<file path="config.mk">
export PLATFORM = ihp-sg13g2
export DESIGN_NAME = subtree_rr_arbiter
export DESIGN_NICKNAME = d
export VERILOG_FILES = /design/src/rtl/subtree_rr_arbiter_pkg.sv /design/src/rtl/subtree_rr_arbiter_rr_pick.sv /design/src/rtl/subtree_rr_arbiter.sv
export SDC_FILE = /design/constraint.sdc
export NUM_CORES = 1
export LEC_CHECK = 0
export BUFFER_PORTS_ARGS = -buffer_cell sg13g2_buf_2
export CELL_PAD_IN_SITES_DETAIL_PLACEMENT = 1
export CELL_PAD_IN_SITES_GLOBAL_PLACEMENT = 2
export CORE_ASPECT_RATIO = 1.25
export CORE_UTILIZATION = 38
export CTS_BUF_LIST = sg13g2_buf_4 sg13g2_buf_8 sg13g2_buf_16
export CTS_CLUSTER_SIZE = 8
export DETAILED_ROUTE_END_ITERATION = 10
export GPL_TIMING_DRIVEN = 0
export PLACE_DENSITY_LB_ADDON = 0.1
export SKIP_CTS_REPAIR_TIMING = 1
export SYNTH_ARGS = -nofsm -noshare
export SYNTH_HDL_FRONTEND = slang
export SYNTH_SLANG_ARGS = --single-unit
</file>
<file path="constraint.sdc">
create_clock -name clk -period 2.7 [get_ports clk]
set_input_delay 0.27 -clock clk [delete_from_list [all_inputs] [get_ports clk]]
set_output_delay 0.27 -clock clk [all_outputs]
set_load 0.05 [all_outputs]
</file>
<file path="src/rtl/subtree_rr_arbiter_pkg.sv">
// ============================================================================
// Module : subtree_arb_pkg
// Brief  : Shared types, default sizes and helpers for the subtree arbiter.
// Rev    : 1.0  initial release
// ============================================================================
`default_nettype none

package subtree_arb_pkg;

    typedef enum logic [1:0] {
        IDLE  = 2'd0,
        GRANT = 2'd1,
        TURN  = 2'd2
    } arb_state_e;

    localparam int NUM_CHILD_DEF = 10;
    localparam int BURST_W       = 8;

    function automatic int idx_w(input int n);
        return $clog2(n);
    endfunction

endpackage

`default_nettype wire

</file>
<file path="src/rtl/subtree_rr_arbiter_rr_pick.sv">
// ============================================================================
// Module : rr_pick
// Brief  : Combinational rotating find-first: first set request at or above
//          i_ptr, wrapping to 0. Supports N >= 2.
// Rev    : 1.0  initial release
// ============================================================================
`default_nettype none

module rr_pick
    import subtree_arb_pkg::*;
#(
    parameter int N = NUM_CHILD_DEF
) (
    input  logic [N-1:0]          i_req,
    input  logic [idx_w(N)-1:0]   i_ptr,
    output logic [N-1:0]          o_onehot,
    output logic [idx_w(N)-1:0]   o_idx,
    output logic                  o_any
);

    localparam int c_iw = idx_w(N);

    logic [N-1:0]  w_rot;
    logic [c_iw-1:0] w_off;
    logic [c_iw:0] w_sum;

    always_comb begin
        // Rotate so bit 0 is the pointer position, find the lowest set bit,
        // then map the offset back to an absolute index.
        w_rot = N'({i_req, i_req} >> i_ptr);
        w_off = '0;
        o_any = 1'b0;
        for (int i = N - 1; i >= 0; i--) begin
            if (w_rot[i]) begin
                o_any = 1'b1;
                w_off = c_iw'(i);
            end
        end
        w_sum = {1'b0, i_ptr} + {1'b0, w_off};
        if (w_sum >= (c_iw + 1)'(N)) begin
            w_sum = w_sum - (c_iw + 1)'(N);
        end
        o_idx    = w_sum[c_iw-1:0];
        o_onehot = o_any ? (N'(1) << o_idx) : '0;
    end

endmodule

`default_nettype wire

</file>
<file path="src/rtl/subtree_rr_arbiter.sv">
// ============================================================================
// Module : subtree_rr_arbiter
// Brief  : Round-robin, burst-limited arbiter for a subtree config/debug slot.
//          Optional watchdog release enabled by SUBTREE_ARB_TIMEOUT_EN.
// Rev    : 1.0  initial release
// ============================================================================
`default_nettype none

module subtree_rr_arbiter
    import subtree_arb_pkg::*;
#(
    parameter int NUM_CHILD = NUM_CHILD_DEF,
    parameter int MAX_BURST = 4,
    parameter int TIMEOUT   = 64
) (
    input  logic                          clk,
    input  logic                          rst_n,
    input  logic [NUM_CHILD-1:0]          req_i,
    input  logic                          beat_i,
    input  logic                          last_i,
    output logic [NUM_CHILD-1:0]          gnt_o,
    output logic                          gnt_valid_o,
    output logic [idx_w(NUM_CHILD)-1:0]   gnt_idx_o,
    output logic [BURST_W-1:0]            burst_cnt_o,
    output logic                          timeout_o
);

    localparam int                 c_iw        = idx_w(NUM_CHILD);
    localparam logic [BURST_W-1:0] c_max_burst = BURST_W'(MAX_BURST);
    localparam logic [c_iw-1:0]    c_last_idx  = c_iw'(NUM_CHILD - 1);

    arb_state_e          r_state;
    logic [c_iw-1:0]     r_ptr;
    logic [NUM_CHILD-1:0] r_gnt;
    logic                r_valid;
    logic [c_iw-1:0]     r_idx;
    logic [BURST_W-1:0]  r_burst;

    logic [NUM_CHILD-1:0] w_pick_onehot;
    logic [c_iw-1:0]     w_pick_idx;
    logic                w_pick_any;
    logic [BURST_W-1:0]  w_burst_inc;
    logic                w_release;
    logic                w_timeout_hit;

    rr_pick #(
        .N (NUM_CHILD)
    ) u_rr_pick (
        .i_req    (req_i),
        .i_ptr    (r_ptr),
        .o_onehot (w_pick_onehot),
        .o_idx    (w_pick_idx),
        .o_any    (w_pick_any)
    );

    always_comb begin
        w_burst_inc = r_burst + 1'b1;
        // Any cause releases; they merge into one release event.
        w_release   = (beat_i && last_i)
                    || (beat_i && (w_burst_inc == c_max_burst))
                    || ((req_i & r_gnt) == '0)
                    || w_timeout_hit;
    end

    always_ff @(posedge clk or negedge rst_n) begin
        if (!rst_n) begin
            r_state <= IDLE;
            r_ptr   <= '0;
            r_gnt   <= '0;
            r_valid <= 1'b0;
            r_idx   <= '0;
            r_burst <= '0;
        end else begin
            case (r_state)
                IDLE: begin
                    if (w_pick_any) begin
                        r_gnt   <= w_pick_onehot;
                        r_valid <= 1'b1;
                        r_idx   <= w_pick_idx;
                        r_burst <= '0;
                        r_state <= GRANT;
                    end
                end
                GRANT: begin
                    if (w_release) begin
                        r_gnt   <= '0;
                        r_valid <= 1'b0;
                        r_idx   <= '0;
                        r_burst <= '0;
                        r_ptr   <= (r_idx == c_last_idx) ? '0 : r_idx + 1'b1;
                        r_state <= TURN;
                    end else if (beat_i) begin
                        r_burst <= w_burst_inc;
                    end
                end
                TURN: begin
                    r_state <= IDLE;
                end
                default: begin
                    r_state <= IDLE;
                end
            endcase
        end
    end

`ifdef SUBTREE_ARB_TIMEOUT_EN
    localparam int              c_tw      = $clog2(TIMEOUT + 1);
    localparam logic [c_tw-1:0] c_to_last = c_tw'(TIMEOUT - 1);

    logic [c_tw-1:0] r_idle_cnt;
    logic            r_timeout;

    assign w_timeout_hit = (r_state == GRANT) && !beat_i && (r_idle_cnt == c_to_last);

    always_ff @(posedge clk or negedge rst_n) begin
        if (!rst_n) begin
            r_idle_cnt <= '0;
            r_timeout  <= 1'b0;
        end else begin
            if ((r_state == GRANT) && !w_release && !beat_i) begin
                r_idle_cnt <= r_idle_cnt + 1'b1;
            end else begin
                r_idle_cnt <= '0;
            end
            r_timeout <= w_timeout_hit;
        end
    end

    assign timeout_o = r_timeout;
`else
    logic [31:0] w_unused_timeout;
    assign w_unused_timeout = TIMEOUT;
    assign w_timeout_hit    = 1'b0;
    assign timeout_o        = 1'b0;
`endif

    assign gnt_o       = r_gnt;
    assign gnt_valid_o = r_valid;
    assign gnt_idx_o   = r_idx;
    assign burst_cnt_o = r_burst;

endmodule

`default_nettype wire

</file>
==> metrics.txt <==
Max-slew headroom 0.857; clock sink total 29; CP Buf/Inv Count 8; Synth Warn # 1; die width 143 µm; Die ar. 0.0244 mm²; pwr dens between 600 and 700 mW/mm²; CP endpoint kind register; clk_skew ~6.3 ps; final non-filler cell total between 500 and 600; Multi-input gate area 0.00359 mm²; register area approximately 0.0014 mm²; Setup-failing EPs final 0; TritonRoute pass-1 iters 4; Clk pwr share 0.054; die height approximately 170 µm; Slew @ Worst Pin between 300 and 400 ps; clock-pin slew on the worst setup and hold paths 40 ps; vias in the first global route roughly 3400; sequential-to-total area share from yosys stat 0.256; final slew viol count 0; largest net degree at the start of global routing 9; area delta synth->final 22.0%; root buffer cell buf_4; Max FO, Critical Path 8; CTS Buffer Depth 2; final period utilization 0.962; status finished clean; total power 4.24 mW; Logic pwr share 0.755; first-pass GRT wire length 24200 µm; Post-Route WL 16300 µm; reg2reg end gnt_o[0]$_DFFE_PN0P_; HP Start gnt_valid_o$_DFFE_PN0P_; Yosys reg bits 29; Synth top area share 0.256; Sw Pwr 1.91 mW; Netlist Area Pre-Place 0.00556 mm²; register share of total power 0.191; family with the most delay on the worst path buffers and inverters; Slowest-stage cell, CP dfrbpq_2; gpl congestion 0.444; Area contributors post-synth dfrbpq_1 (26%), o21ai_1 (8.8%), nand2_1 (6.4%); CTS Buf Count 9; CTS tree done; fmax between 300 and 400 MHz; Post-Syn Area per Cell 13.1 µm²; CORE AREA roughly 0.014 mm²; Net Sw Frac 0.450; share of layout cells above drive strength 1 0.193; Synth Net Count about 440; Tmin final 2600 ps; dominant cell type by area after synthesis dfrbpq_1; setup slack, reg-to-reg a little over 100 ps; top post-synthesis cells by count o21ai_1 (54), nand2_1 (49), a21oi_1 (29), dfrbpq_1 (29), a22oi_1 (28); worst reg2reg path depth 20; initial antenna violation count 0; DRC Markers 0; max-fanout violation count 0; Crit Path Class reg2reg; CP most frequent cell buf_16; cell-internal power 2.33 mW; latest clock arrival within the worst-skew pair 220 ps; setup ws final 102 ps; Synth cell types 38; Detail Placement HPWL 12600 µm; most frequent cell after synthesis o21ai_1; worst path cell trace buf_16, xnor2_1, buf_4, buf_16, nand2_2, and2_1, mux4_1, a221oi_1, or4_1, buf_8, buf_16, nand3_1, buf_2, a21oi_2, buf_1, a21oi_1, mux2_1, a221oi_1, buf_2, o21ai_1; Hold Path Sink gnt_valid_o$_DFFE_PN0P_; critical path required time ~2800 ps; Hold Path Class reg2reg; DRT iter0 DRCs between 200 and 300; remaining global-route overflow 0; Final ANT Viol Nets 0; Tap Cells 0; Initial Utilization 0.391; Max stage delay on crit path 220 ps; htree depth 3; Final Hold Viols 0; WP data arrival ~2700 ps; IO Count 38; final net count 553; worst vdd ir 0.00740 V; drt wl/cell 30.2 µm; Vias/cell 6.79; diodes inserted 0; routed vias between 3000 and 4000; Fill cells 1065; leading register cell type out of synthesis dfrbpq_1; RSZ-0062 raised after global routing yes; port bufs 28; Max-Cap Viols 0; Mapped Cells 423; Cell Rows 35; Hold Path Stages 2; FF-to-FF Start r_ptr[3]$_DFFE_PN0P_; pre-CTS setup slack -452 ps; All-Layer GR Usage 0.0890; cell total after placement 479; Pleak 446 nW; CP startpoint kind register
-- state kept, by name, indices dropped and copies added, names as in the netlist --
register     count
gnt_idx_o        4
burst_cnt_o      8
gnt_valid_o      1
gnt_o           10
r_state          2
r_ptr            4
-- placed cells by master (no fill, tap or decap) --
cell       n
buf_1     77
o21ai_1   54
buf_2     52
nand2_1   47
a22oi_1   28
nor2_1    27
dfrbpq_1  27
a21oi_1   26
buf_4     19
inv_1     18
and2_1    17
nand3_1   15
mux2_1    14
nand2b_1   9
nand4_1    9
a221oi_1   8
buf_8      7
xnor2_1    7
or2_1      7
mux4_1     7
nor3_1     7
and3_1     6
a21oi_2    6
or4_1      6
a21o_1     5
buf_16     4
nand2_2    4
nor2b_1    4
or3_1      4
nor2b_2    3
nor4_2     3
nand3b_1   3
and4_1     3
nand2b_2   2
dfrbpq_2   2
or4_2      1
nor3_2     1
tielo      1
-- stage by stage --
stage | utilization | TNS, ps | instance area, µm² | hold WS [ps]
2_1_floorplan | - | 0 | 5560 | 367
3_3_place_gp | 0.408 | 0 | 5810 | 292
3_5_place_dp | 0.423 | -5750 | 6010 | 299
4_1_cts | 0.433 | -6280 | 6160 | 310
5_1_grt | 0.476 | -894 | 6780 | 321
6_report | 0.476 | 0 | 6780 | 303
-- area by class of cell --
class	instances	share of cell area
inverters	15	0.0120
repair buffers	107	0.153
multi-input cells	333	0.530
plain buffers	43	0.0715
flip-flops and latches	29	0.210
tie cells	1	0.00107
clock buffers	9	0.0193
clock inverters	3	0.00241
-- metal layers --
layer | track usage | vias to the layer above | routed length, µm
Metal5 | 0 | - | 27
Metal4 | 0.00874 | 5 | 914
Metal3 | 0.116 | 134 | 6280
Metal2 | 0.245 | 1748 | 9090
Metal1 | - | 1780 | -
-- worst min-delay path, delay by kind of cell, from the launching register on --
kind,cells,cell delay (ps)
buf+inv,1,30
compound gates,1,50
flops,1,180
-- power groups by stage --
stage	clock network, mW	registers [mW]	logic (mW)
2_1_floorplan	0	0.896	1.87
3_3_place_gp	0	0.811	2.54
3_5_place_dp	0	0.812	2.65
4_1_cts	0.234	0.807	2.66
5_1_grt	0.254	0.824	3.47
6_report	0.228	0.811	3.20
-- worst max path at each step --
stage          cells past startpoint                   end  slack, ps            startpoint
3_3_place_gp                      16  gnt_o[4]$_DFFE_PN0P_         70              req_i[8]
5_1_grt                           21  gnt_o[5]$_DFFE_PN0P_       -100  r_ptr[3]$_DFFE_PN0P_
4_1_cts                           19  gnt_o[4]$_DFFE_PN0P_       -480  r_ptr[3]$_DFFE_PN0P_
6_report                          20  gnt_o[0]$_DFFE_PN0P_        100  r_ptr[3]$_DFFE_PN0P_
2_1_floorplan                     16  gnt_o[0]$_DFFE_PN0P_        550              req_i[8]
3_5_place_dp                      19  gnt_o[4]$_DFFE_PN0P_       -450  r_ptr[3]$_DFFE_PN0P_
-- cell families (layout without fill, tap and decap cells) --
logic type	Yosys count	count (layout)	synth area share
buf+inv	60	177	0.106
xor+xnor	7	7	0.0183
simple gates	178	178	0.295
other cells	1	1	0.00131
mux	21	21	0.0937
flops	29	29	0.256
compound gates	127	127	0.230
Note: power is estimated with default switching activity, not from simulation.
